`config.mk`:
```
export PLATFORM = asap7
export DESIGN_NAME = ins_assembler_flat
export DESIGN_NICKNAME = d
export VERILOG_FILES = /design/src/rtl/ins_assembler_if.sv /design/src/rtl/ins_assembler.sv /design/src/flat_wrapper.sv
export SDC_FILE = /design/constraint.sdc
export NUM_CORES = 1
export LEC_CHECK = 0
export BUFFER_PORTS_ARGS = -buffer_cell BUFx4_ASAP7_75t_R
export CAP_MARGIN = 20
export CORE_MARGIN = 1
export CORE_UTILIZATION = 54
export CORNER = WC
export DETAILED_ROUTE_END_ITERATION = 8
export PLACE_DENSITY_LB_ADDON = 0.25
export REMOVE_ABC_BUFFERS = 1
export SYNTH_ARGS = -nofsm -noshare
export SYNTH_HDL_FRONTEND = slang
export SYNTH_SLANG_ARGS = --single-unit
```
`constraint.sdc`:
```
# times in ps, capacitances in fF
create_clock -name clk -period 630 [get_ports clk]
set_input_delay 31.5 -clock clk [delete_from_list [all_inputs] [get_ports clk]]
set_output_delay 31.5 -clock clk [all_outputs]
set_load 2 [all_outputs]
```
`src/rtl/ins_assembler_if.sv`:
```
// Bus between a field-bundle producer, ins_assembler and the word consumer.
// Handshake: a transfer occurs on a rising edge where valid && ready. A source
// keeps valid and its payload steady until it transfers. Ready never looks at valid.
interface ins_assembler_if;
    logic        in_valid;
    logic        in_ready;
    logic [1:0]  fmt;
    logic [5:0]  opcode;
    logic [4:0]  rs;
    logic [4:0]  rt;
    logic [4:0]  rd;
    logic [4:0]  shamt;
    logic [5:0]  funct;
    logic [15:0] immediate;
    logic [25:0] address;
    logic        load_base;
    logic [31:0] base_addr;
    logic        out_valid;
    logic        out_ready;
    logic [31:0] instruction;
    logic [31:0] p_count;
    logic        err;
    logic        full;

    modport master (
        output in_valid, fmt, opcode, rs, rt, rd, shamt, funct, immediate,
               address, load_base, base_addr, out_ready,
        input  in_ready, out_valid, instruction, p_count, err, full
    );

    modport slave (
        input  in_valid, fmt, opcode, rs, rt, rd, shamt, funct, immediate,
               address, load_base, base_addr, out_ready,
        output in_ready, out_valid, instruction, p_count, err, full
    );
endinterface

```
`src/rtl/ins_assembler.sv`:
```
// Encodes R/I/J field bundles into 32-bit words. Each word is tagged with its
// byte address. A one-entry output register holds the word until it is taken.
module ins_assembler #(
    parameter int          MAX_WORDS  = 1024,
    parameter logic [31:0] RESET_BASE = 32'h0000_0000
) (
    input  logic           clk,
    input  logic           rst_n,
    ins_assembler_if.slave bus,
    output logic           dbg_hold
);
    localparam int CW = $clog2(MAX_WORDS + 1);

    typedef enum logic {EMPTY = 1'b0, HOLD = 1'b1} state_t;

    state_t        state;
    state_t        state_nxt;
    logic          ready_en;
    logic [31:0]   word_q;
    logic [31:0]   pc_q;
    logic [31:0]   pc_next;
    logic [CW-1:0] count;
    logic          err_q;
    logic          legal;
    logic [31:0]   word;
    logic          full_w;
    logic          take;
    logic          accept;
    logic          emit;

    assign full_w   = (count == CW'(MAX_WORDS));
    assign take     = (state == HOLD) && bus.out_ready;
    assign bus.in_ready = ready_en && !bus.load_base && !full_w &&
                          ((state == EMPTY) || bus.out_ready);
    assign accept   = bus.in_valid && bus.in_ready;
    assign emit     = accept && legal;

    assign bus.out_valid   = (state == HOLD);
    assign bus.instruction = word_q;
    assign bus.p_count     = pc_q;
    assign bus.err         = err_q;
    assign bus.full        = full_w;
    assign dbg_hold        = (state == HOLD);

    // Opcodes 2 and 3 (6'b00001x) belong to J; I takes every other non-zero opcode.
    always_comb begin
        legal = 1'b0;
        word  = 32'h0000_0000;
        case (bus.fmt)
            2'd0: begin
                legal = (bus.opcode == 6'h00);
                word  = {6'h00, bus.rs, bus.rt, bus.rd, bus.shamt, bus.funct};
            end
            2'd1: begin
                legal = (bus.opcode != 6'h00) && (bus.opcode[5:1] != 5'b00001);
                word  = {bus.opcode, bus.rs, bus.rt, bus.immediate};
            end
            2'd2: begin
                legal = (bus.opcode[5:1] == 5'b00001);
                word  = {bus.opcode, bus.address};
            end
            default: begin
                legal = 1'b0;
                word  = 32'h0000_0000;
            end
        endcase
    end

    always_comb begin
        state_nxt = state;
        case (state)
            EMPTY:   if (emit) state_nxt = HOLD;
            HOLD:    if (take && !emit) state_nxt = EMPTY;
            default: state_nxt = EMPTY;
        endcase
    end

    always_ff @(posedge clk or negedge rst_n) begin
        if (!rst_n) begin
            state <= EMPTY;
        end else begin
            state <= state_nxt;
        end
    end

    // pc_next is the address the next accepted word gets; pc_q is the presented one.
    always_ff @(posedge clk or negedge rst_n) begin
        if (!rst_n) begin
            ready_en <= 1'b0;
            word_q   <= 32'h0000_0000;
            pc_q     <= RESET_BASE;
            pc_next  <= RESET_BASE;
            count    <= '0;
            err_q    <= 1'b0;
        end else begin
            ready_en <= 1'b1;
            if (bus.load_base) begin
                pc_next <= bus.base_addr;
                count   <= '0;
                err_q   <= 1'b0;
                if (state == EMPTY) pc_q <= bus.base_addr;
            end else if (accept) begin
                if (legal) begin
                    word_q  <= word;
                    pc_q    <= pc_next;
                    pc_next <= pc_next + 32'd4;
                    count   <= count + CW'(1);
                end else begin
                    err_q <= 1'b1;
                end
            end
        end
    end
endmodule

```
`src/flat_wrapper.sv`:
```
// flat-port wrapper written by rule: the top's interface ports become plain ports
module ins_assembler_flat 
#(
    parameter int          MAX_WORDS  = 1024,
    parameter logic [31:0] RESET_BASE = 32'h0000_0000
)
  (clk, rst_n, dbg_hold, bus_in_valid, bus_fmt, bus_opcode, bus_rs, bus_rt, bus_rd, bus_shamt, bus_funct, bus_immediate, bus_address, bus_load_base, bus_base_addr, bus_out_ready, bus_in_ready, bus_out_valid, bus_instruction, bus_p_count, bus_err, bus_full);
  ins_assembler_if bus_i ();
  input  logic clk;
  input  logic rst_n;
  output logic dbg_hold;
  input wire logic [$bits(bus_i.in_valid)-1:0] bus_in_valid;
  input wire logic [$bits(bus_i.fmt)-1:0] bus_fmt;
  input wire logic [$bits(bus_i.opcode)-1:0] bus_opcode;
  input wire logic [$bits(bus_i.rs)-1:0] bus_rs;
  input wire logic [$bits(bus_i.rt)-1:0] bus_rt;
  input wire logic [$bits(bus_i.rd)-1:0] bus_rd;
  input wire logic [$bits(bus_i.shamt)-1:0] bus_shamt;
  input wire logic [$bits(bus_i.funct)-1:0] bus_funct;
  input wire logic [$bits(bus_i.immediate)-1:0] bus_immediate;
  input wire logic [$bits(bus_i.address)-1:0] bus_address;
  input wire logic [$bits(bus_i.load_base)-1:0] bus_load_base;
  input wire logic [$bits(bus_i.base_addr)-1:0] bus_base_addr;
  input wire logic [$bits(bus_i.out_ready)-1:0] bus_out_ready;
  output wire logic [$bits(bus_i.in_ready)-1:0] bus_in_ready;
  output wire logic [$bits(bus_i.out_valid)-1:0] bus_out_valid;
  output wire logic [$bits(bus_i.instruction)-1:0] bus_instruction;
  output wire logic [$bits(bus_i.p_count)-1:0] bus_p_count;
  output wire logic [$bits(bus_i.err)-1:0] bus_err;
  output wire logic [$bits(bus_i.full)-1:0] bus_full;
  assign bus_i.in_valid = bus_in_valid;
  assign bus_i.fmt = bus_fmt;
  assign bus_i.opcode = bus_opcode;
  assign bus_i.rs = bus_rs;
  assign bus_i.rt = bus_rt;
  assign bus_i.rd = bus_rd;
  assign bus_i.shamt = bus_shamt;
  assign bus_i.funct = bus_funct;
  assign bus_i.immediate = bus_immediate;
  assign bus_i.address = bus_address;
  assign bus_i.load_base = bus_load_base;
  assign bus_i.base_addr = bus_base_addr;
  assign bus_i.out_ready = bus_out_ready;
  assign bus_in_ready = bus_i.in_ready;
  assign bus_out_valid = bus_i.out_valid;
  assign bus_instruction = bus_i.instruction;
  assign bus_p_count = bus_i.p_count;
  assign bus_err = bus_i.err;
  assign bus_full = bus_i.full;
  ins_assembler #(.MAX_WORDS(MAX_WORDS), .RESET_BASE(RESET_BASE)) u_core (.clk(clk), .rst_n(rst_n), .bus(bus_i), .dbg_hold(dbg_hold));
endmodule
```
After elaboration in Yosys (flattened, before gate mapping)
Index checks and enable logic that the tools add are counted.
{"block": "word_totals", "output_inout_bits": 69, "memories": 0, "mem_bits_rw": 0, "mem_bits_ro": 0, "latchBits": 0, "word_cells": 57, "ff_bits": 110, "inputBits": 113}
{"block": "op_classes", "n_reduce_logical": 21, "n_lt_le_gt_ge": 0, "shifts": 0, "addsub": 2, "div": 0, "bitwise": 2, "n_eq_ne": 7, "mux": 18, "n_mul": 0}
{"op": "$mux W32", "count": 7}
{"op": "$pmux W32 S3", "count": 1}
{"op": "$mux W11", "count": 3}
{"op": "$add A32 B3 Y32 const B", "count": 1}
{"op": "$add A11 B1 Y11 const B", "count": 1}
{"op": "$eq A11 B11 Y1 const B", "count": 1}
{"op": "$logic_and A1 B1 Y1", "count": 8}
{"op": "$logic_not A6 Y1", "count": 1}
{"op": "$reduce_and A3 Y1", "count": 2}
{"op": "$reduce_bool A6 Y1", "count": 1}
{"op": "$eq A5 B1 Y1 const B", "count": 1}
{"op": "$mux W1", "count": 5}
{"op": "$ne A5 B1 Y1 const B", "count": 1}
{"op": "$ne A2 B2 Y1 const B", "count": 2}
{"op": "$reduce_and A2 Y1", "count": 2}
{"op": "$reduce_bool A2 Y1", "count": 2}
{"op": "$logic_not A1 Y1", "count": 3}
{"op": "$pmux W1 S3", "count": 1}
{"op": "$eq A2 B1 Y1 const B", "count": 1}
{"op": "$eq A2 B2 Y1 const B", "count": 1}
{"op": "$logic_not A2 Y1", "count": 1}
{"op": "$not A1 Y1", "count": 2}
{"op": "$pmux W1 S2", "count": 1}
{"op": "$logic_or A1 B1 Y1", "count": 1}

Logic depth before layout (Yosys ltp)
Gate-level depths: netlist of run 1.
{"block": "depth", "depth_word": 10, "mapped_depth": 10, "mapped_depth_nobuf": 6}

Least setup slack after synthesis of run 1
Ideal clock, no wire load.
{"block": "synth_path", "path_type": "reg2reg", "startpoint": "register u_core.pc_next[5]", "endpoint": "register u_core.pc_next[29]", "path_stages_with_launch": 8, "setup_time_ps": 37.4, "path_buffers": 1, "arrival_time_ps": 480.8, "synth_period_minus_slack_ps": 518.2, "path_slack_ps": 111.8, "required_time_ps": 592.6, "path_cell_list": "DFFASRHQNx1 > OR5x1 > OR5x1 > BUFx3 > OR3x1 > OR4x1 > AO21x1 > AOI21x1"}
{"block": "synth_between", "elab_chain_len": 4}
{"element": "start: declaration", "line": "ins_assembler.sv:21", "text": "logic [31:0] pc_next;"}
{"element": "start signal: assignment", "line": "ins_assembler.sv:98", "text": "pc_next <= bus.base_addr;"}
{"element": "start signal: assignment", "line": "ins_assembler.sv:106", "text": "pc_next <= pc_next + 32'd4;"}
{"element": "$add A32 B3 Y32", "line": "ins_assembler.sv:106"}
{"element": "$mux W32", "line": "ins_assembler.sv:103", "text": "if (legal) begin"}
{"element": "$mux W32", "line": "ins_assembler.sv:102", "text": "end else if (accept) begin"}
{"element": "$mux W32", "line": "ins_assembler.sv:97", "text": "if (bus.load_base) begin"}
Every way passes these cells. The select of a mux whose other input is x is not followed.
A chain may end at the register's enable or synchronous reset.

Worst setup path in the final report of run 1
{"block": "layout_path", "startpoint": "register u_core.count[0]", "endpoint": "register u_core.word_q[27] (netlist: u_core.bus.instruction[27])"}
{"block": "layout_between", "elab_chain_len": 6}
{"element": "start: declaration", "line": "ins_assembler.sv:22", "text": "logic [CW-1:0] count;"}
{"element": "start signal: assignment", "line": "ins_assembler.sv:107", "text": "count <= count + CW'(1);"}
{"element": "$eq A11 B11 Y1", "line": "ins_assembler.sv:31", "text": "assign full_w = (count == CW'(MAX_WORDS));"}
{"element": "$logic_not A1 Y1", "line": "ins_assembler.sv:33", "text": "assign bus.in_ready = ready_en && !bus.load_base && !full_w &&"}
{"element": "$logic_and A1 B1 Y1 (2 in a row)", "line": "ins_assembler.sv:33"}
{"element": "$logic_and A1 B1 Y1", "line": "ins_assembler.sv:35", "text": "assign accept = bus.in_valid && bus.in_ready;"}
{"element": "$reduce_and A3 Y1 (no line)"}
{"element": "end signal: assignment", "line": "ins_assembler.sv:104", "text": "word_q <= word;"}
{"element": "end: declaration", "line": "ins_assembler.sv:19", "text": "logic [31:0] word_q;"}
Every way passes these cells.

==> metrics.csv, run 1 <==
metric;value;unit
GR Overflow Total;0;
leading cell types by count after synthesis;INVx1 (114), DFFASRHQNx1 (110), AO21x1 (77), BUFx2 (39), AOI21x1 (35);
drt wl/cell;2.03;µm
H-tree Lvls;3;
Least-Margin Pin Slew;200;ps
RSZ-0062 raised after global routing;no;
Routed Antenna Nets;0;
Crit path top cell by count;AND2x2;
worst min path class;in -> reg;
Critical Path Max Stage Delay;137;ps
Core Util, Final;75.2;%
final worst setup slack;66.8;ps
maximum vdd drop;1440;µV
crit path launch type;register;
HPWL after DPL;1600;µm
number of global-route vias before repair;7484;
cts bufs inserted;9;
GP Congestion;0.569;
Place WS;78.5;ps
Core Rows;47;
WL final;2240;µm
CP endpoint kind;register;
share of the synthesized area in the top cell type;47.2;%
num ports;182;
crit-path leading delay family;simple AND/OR/NAND/NOR gates;
period utilisation layout;89.4;%
CP Class;reg -> reg;
Yosys top cell by area;DFFASRHQNx1;
Primary FF master, synth;DFFASRHQNx1;
sequential cell area fraction in the yosys report;47.2;%
first-pass GRT wire length;3510;µm
M3 wire len;1140;µm
critical path buffer and inverter count;1;
Sink Count;110;
ranking of synthesized cells by area;DFFASRHQNx1 (47%), AO21x1 (7.6%), INVx1 (5.6%), AO221x1 (5.1%), AOI21x1 (4.6%);
Starting Density;54.6;%
synth warn;1;
drc violations;0;
final non-filler cell total;1102;
Vias;7842;
Detailed Routing Iterations Pass 1;5;
CORE AREA;162;µm²
root buf cell;BUFx4;
fmax;1780;MHz
Area Growth Syn to Fin;37.7;%
relative slew slack;37.4;%
Worst EP required;702;ps
endpoints failing hold;0;
synth unique cells;29;
worst-path maximum fanout;33;
initial DRC count;227;
# fillers;760;
most frequent cell after synthesis;INVx1;
fraction of registers with async set/reset;100;%
hold_buf cts;96;
nets@finish;1116;
power density cells;3350;nW/µm²
Synth Area per Inst;0.141;µm²
global-route usage over all layers;12.5;%
Final Hold Slack;1.87;ps
CTS max path bufs;2;
die width;14.8;µm
outcome;finished, final reports clean;
n_diodes;0;
M2 wire length;662;µm
Post-CTS Setup Repair Bufs;0;
FF+latch count, synth;110;
CP cell instances;AND2x2 > AND5x2 > NOR2x1 > AND2x2 > BUFx3 > AND3x1 > AO21x1;
CTS tree;built;
Post-Syn Instances;627;
share of layout cells above drive strength 1;38.8;%
die area;219;µm²
sw power;133;µW
Tmin final;563;ps
crit path max-delay cell type;DFFASRHQNx1;
Port Buffers;181;
Routed M4 length;278;µm
largest net degree at the start of global routing;73;
sw frac;32.6;%
Sequential Power Share;43.7;%
Worst-Skew Late Latency;100;ps
Clock Pin Slew Worst Setup and Hold Paths;49;ps
mapped cell area;88.4;µm²
Final setup viols;0;
DR vias/cell;7.12;
LEAKAGE;1.21;µW
critical path arrival;635;ps
placed insts;981;
Clk pwr share;21.4;%
Setup Skew;7.94;ps
Slew Viols, Final;0;
Comb power frac;34.9;%
Die Y-Extent;14.8;µm
MaxCap Viol Count;0;
internal power;273;µW
[power groups by stage]
stage / registers [µW] / clock network [µW] / logic [µW]
finish: 178 / 87.3 / 142
global route: 179 / 91.4 / 148
CTS: 178 / 87.0 / 141
detailed placement: 182 / 0 / 133
global placement: 181 / 0 / 131
floorplan: 179 / 0 / 71.6
[final timing paths]
check,start,end,slack [ps],cells after the start
setup / recovery,u_core.count[0],u_core.bus.instruction[27],67,7
hold / removal,bus_base_addr[30],u_core.pc_next[30],2,4
setup reg to reg,u_core.count[0],u_core.bus.instruction[27],67,7
hold reg to reg,u_core.bus.p_count[10],u_core.bus.p_count[10],83,1
max in group asynchronous,rst_n,u_core.count[4],544,4
min in group asynchronous,rst_n,u_core.bus.p_count[12],5,4
[tightest hold or removal path, cell delays in order]
cell and delay [ps]:
BUFx4 34, INVx1 17, AO32x1 35, AOI21x1 14
[cells in the final DEF (no fill, tap or decap), drive strengths merged]
| cell type | n |
|---|---|
| XNOR2 | 2 |
| OAI21 | 4 |
| OR4 | 17 |
| AND5 | 4 |
| BUF | 313 |
| INV | 118 |
| NOR2 | 11 |
| OR2 | 10 |
| AOI211 | 2 |
| AND4 | 2 |
| OA21 | 34 |
| AO21 | 77 |
| OR3 | 21 |
| OA22 | 1 |
| OA211 | 1 |
| NAND2 | 7 |
| OAI22 | 24 |
| DFFASRHQN | 110 |
| AOI21 | 35 |
| AO221 | 31 |
| OR5 | 6 |
| TIEHI | 111 |
| NOR3 | 1 |
| AO32 | 30 |
| AND2 | 24 |
| AND3 | 11 |
| OA222 | 1 |
[area by class of cell]
cell class                 count  area (µm²)  area share (%)
sequential                   110        41.7            34.3
multi-input combinational    356        38.2            31.4
timing repair buffer         301        27.5            22.6
inverter                     114        4.99            4.10
tie                          111        4.86            3.99
tap                           94        2.74            2.25
clock buffer                  12        1.37            1.13
clock inverter                 4       0.350           0.288
[kinds of logic (layout without fill, tap and decap cells)]
logic type,count (synthesis),count (layout),synth area share [%]
AO/OA/AOI/OAI,240,240,30.6
XOR/XNOR,2,2,0.363
buffers and inverters,160,431,9.55
flip-flops,110,110,47.2
other,1,111,0.0495
AND/OR/NAND/NOR,114,114,12.2
[layer usage]
layer	GRT usage (%)	share of wire (%)	vias up
M1	-	-	2858
M2	26.2	30	4141
M3	25.9	51	689
M4	3.75	12	154
M5	5.57	6.8	0
M6	0	0	0
M7	0	0	-
[registers in the layout, indices dropped and copies added, names as in the netlist]
name,cells
u_core.bus.p_count,32
u_core.bus.instruction,32
u_core.bus.out_valid,1
u_core.pc_next,32
u_core.bus.err,1
u_core.count,11
u_core.ready_en,1
[stage by stage]
stage                     area, µm²  power [µW]  setup TNS (ps)
after global placement          112         313               0
after detailed placement        112         315               0
after CTS                       121         406               0
final                           122         407               0
after floorplan                89.7         251           -9926
after global routing            122         419               0
No activity file was read; power rests on OpenSTA's default activity.
==> run 2: changes to the inputs <==
--- a/config.mk
+++ b/config.mk
@@ -11,6 +11,7 @@
 export CORE_UTILIZATION = 54
 export CORNER = WC
 export DETAILED_ROUTE_END_ITERATION = 8
+export MAX_ROUTING_LAYER = M5
 export PLACE_DENSITY_LB_ADDON = 0.25
 export REMOVE_ABC_BUFFERS = 1
 export SYNTH_ARGS = -nofsm -noshare
==> constraint.sdc (replaced) <==
# times in ps, capacitances in fF
create_clock -name clk -period 590 [get_ports clk]
set_input_delay 29.5 -clock clk [delete_from_list [all_inputs] [get_ports clk]]
set_output_delay 29.5 -clock clk [all_outputs]
set_load 2 [all_outputs]
==> metrics.csv, run 2 (synthesis gave the netlist of run 1 again) <==
metric;value;unit
outcome;finished, final reports clean;
H-tree Lvls;3;
Detailed Routing Iterations Pass 1;4;
power density cells;3610;nW/µm²
Core Util, Final;75.9;%
Final setup viols;0;
Tmin final;570;ps
CP Class;reg -> reg;
final non-filler cell total;1110;
Vias;7844;
worst-path maximum fanout;37;
Setup Skew;8.44;ps
Slew Viols, Final;0;
endpoints failing hold;0;
FF-to-FF path depth;8;
num ports;182;
Worst-Skew Late Latency;100;ps
MaxCap Viol Count;0;
number of global-route vias before repair;7552;
Reg-to-Reg End;u_core.bus.instruction[24];
cts bufs inserted;9;
n_diodes;0;
initial DRC count;244;
drt wl/cell;2.06;µm
Die Y-Extent;14.8;µm
Starting Density;54.6;%
Area Growth Syn to Fin;38.9;%
Clock Pin Slew Worst Setup and Hold Paths;47;ps
WL final;2280;µm
r2r setup slk;20;ps
critical path arrival;643;ps
most common cell after layout, fill and taps aside;BUFx4;
global-route usage over all layers;16.7;%
drc violations;0;
fmax;1760;MHz
largest net degree at the start of global routing;55;
root buf cell;BUFx4;
Least-Margin Pin Slew;227;ps
CTS max path bufs;2;
die area;219;µm²
period utilisation layout;96.6;%
Post-CTS Setup Repair Bufs;0;
DR vias/cell;7.07;
Sink Count;110;
relative slew slack;29.0;%
first-pass GRT wire length;3590;µm
most frequent cells in the layout;BUFx4 (190), BUFx2 (123), INVx1 (114);
Critical R2R Launch;u_core.count[1];
Port Buffers;181;
maximum vdd drop;1830;µV
LEAKAGE;1.22;µW
share of layout cells above drive strength 1;39.3;%
HPWL after DPL;1590;µm
GP Congestion;0.597;
worst min path class;in -> async;
CP endpoint kind;register;
# fillers;774;
Worst EP required;663;ps
placed insts;981;
Power Total;443;µW
nets@finish;1124;
GR Overflow Total;0;
die width;14.8;µm
Core Rows;47;
Routed Antenna Nets;0;
CTS tree;built;
CORE AREA;162;µm²
crit path launch type;register;
==> run 2: cell types whose count changed in the layout (fill, tap and decap cells not counted) <==
cell,delta
BUFx2,+8
BUFx10,+2
BUFx3,-2
BUFx5,+2
BUFx8,-2
CKINVDCx5p33,+2
BUFx4,+1
BUFx6f,-1
INVx4,-1
INVx5,-1
==> run 2: where the power goes <==
| part | switching (µW) | internal [µW] |
|---|---|---|
| logic | 68.4 | 82.9 |
| registers | 16.2 | 173 |
| clock network | 59.5 | 41.8 |
| total | 144 | 298 |
==> run 2: per-stage QoR <==
step	instance area, µm²	setup TNS [ps]	setup slack [ps]	hold slack (ps)
floorplan	89.7	-13451	-221	1.25
global route	123	-0.0314	-0.0314	5.97
finish	123	0	20.2	11.8
CTS	123	0	27.9	0.588
detailed placement	112	0	57.1	80.6
global placement	112	0	61.1	79.6
==> run 2: layout make-up <==
class / count / area, µm² / area share, %
Clock inverter: 4 / 0.802 / 0.653
Inverter: 114 / 4.99 / 4.06
Tap cell: 94 / 2.74 / 2.23
Clock buffer: 12 / 1.53 / 1.25
Sequential cell: 110 / 41.7 / 34.0
Multi-Input combinational cell: 356 / 38.2 / 31.1
Tie cell: 111 / 4.86 / 3.96
Timing Repair Buffer: 309 / 28.0 / 22.8
==> run 2: worst max-delay path, stage by stage, from the launching register on <==
cell	delay (ps)
DFFASRHQNx1	127
AND4x1	62
AND5x2	66
NOR2x1	43
NAND2x1	33
BUFx4	81
AO221x1	56
BUFx2	29
OA21x2	31
==> run 2: how the worst max path moves through the flow <==
stage	from	slack (ps)	depth (start not counted)	to
floorplan	u_core.count[1]	-221	6	u_core.bus.instruction[0]
global placement	u_core.pc_next[5]	61	6	u_core.pc_next[28]
detailed placement	u_core.pc_next[2]	57	6	u_core.pc_next[28]
CTS	u_core.count[1]	28	8	u_core.bus.instruction[18]
global route	u_core.count[1]	-0.03	8	u_core.bus.instruction[24]
finish	u_core.count[1]	20	8	u_core.bus.instruction[24]
==> run 2: what timing repair did <==
item	in CTS	in global routing
hold endpoints to repair	177	3
setup endpoints to repair	0	10
gates resized for setup	0	1
hold buffers	110	3
==> run 2: per-layer routing <==
layer  routed length, µm  global-route usage (%)  vias to the layer above
M1                     -                       -                     2874
M2                   685                    27.0                     4145
M3                  1190                    27.0                      677
M4                   259                    2.92                      148
M5                   147                    5.76                        0
M6                     0                       -                        0
M7                     0                       -                        -
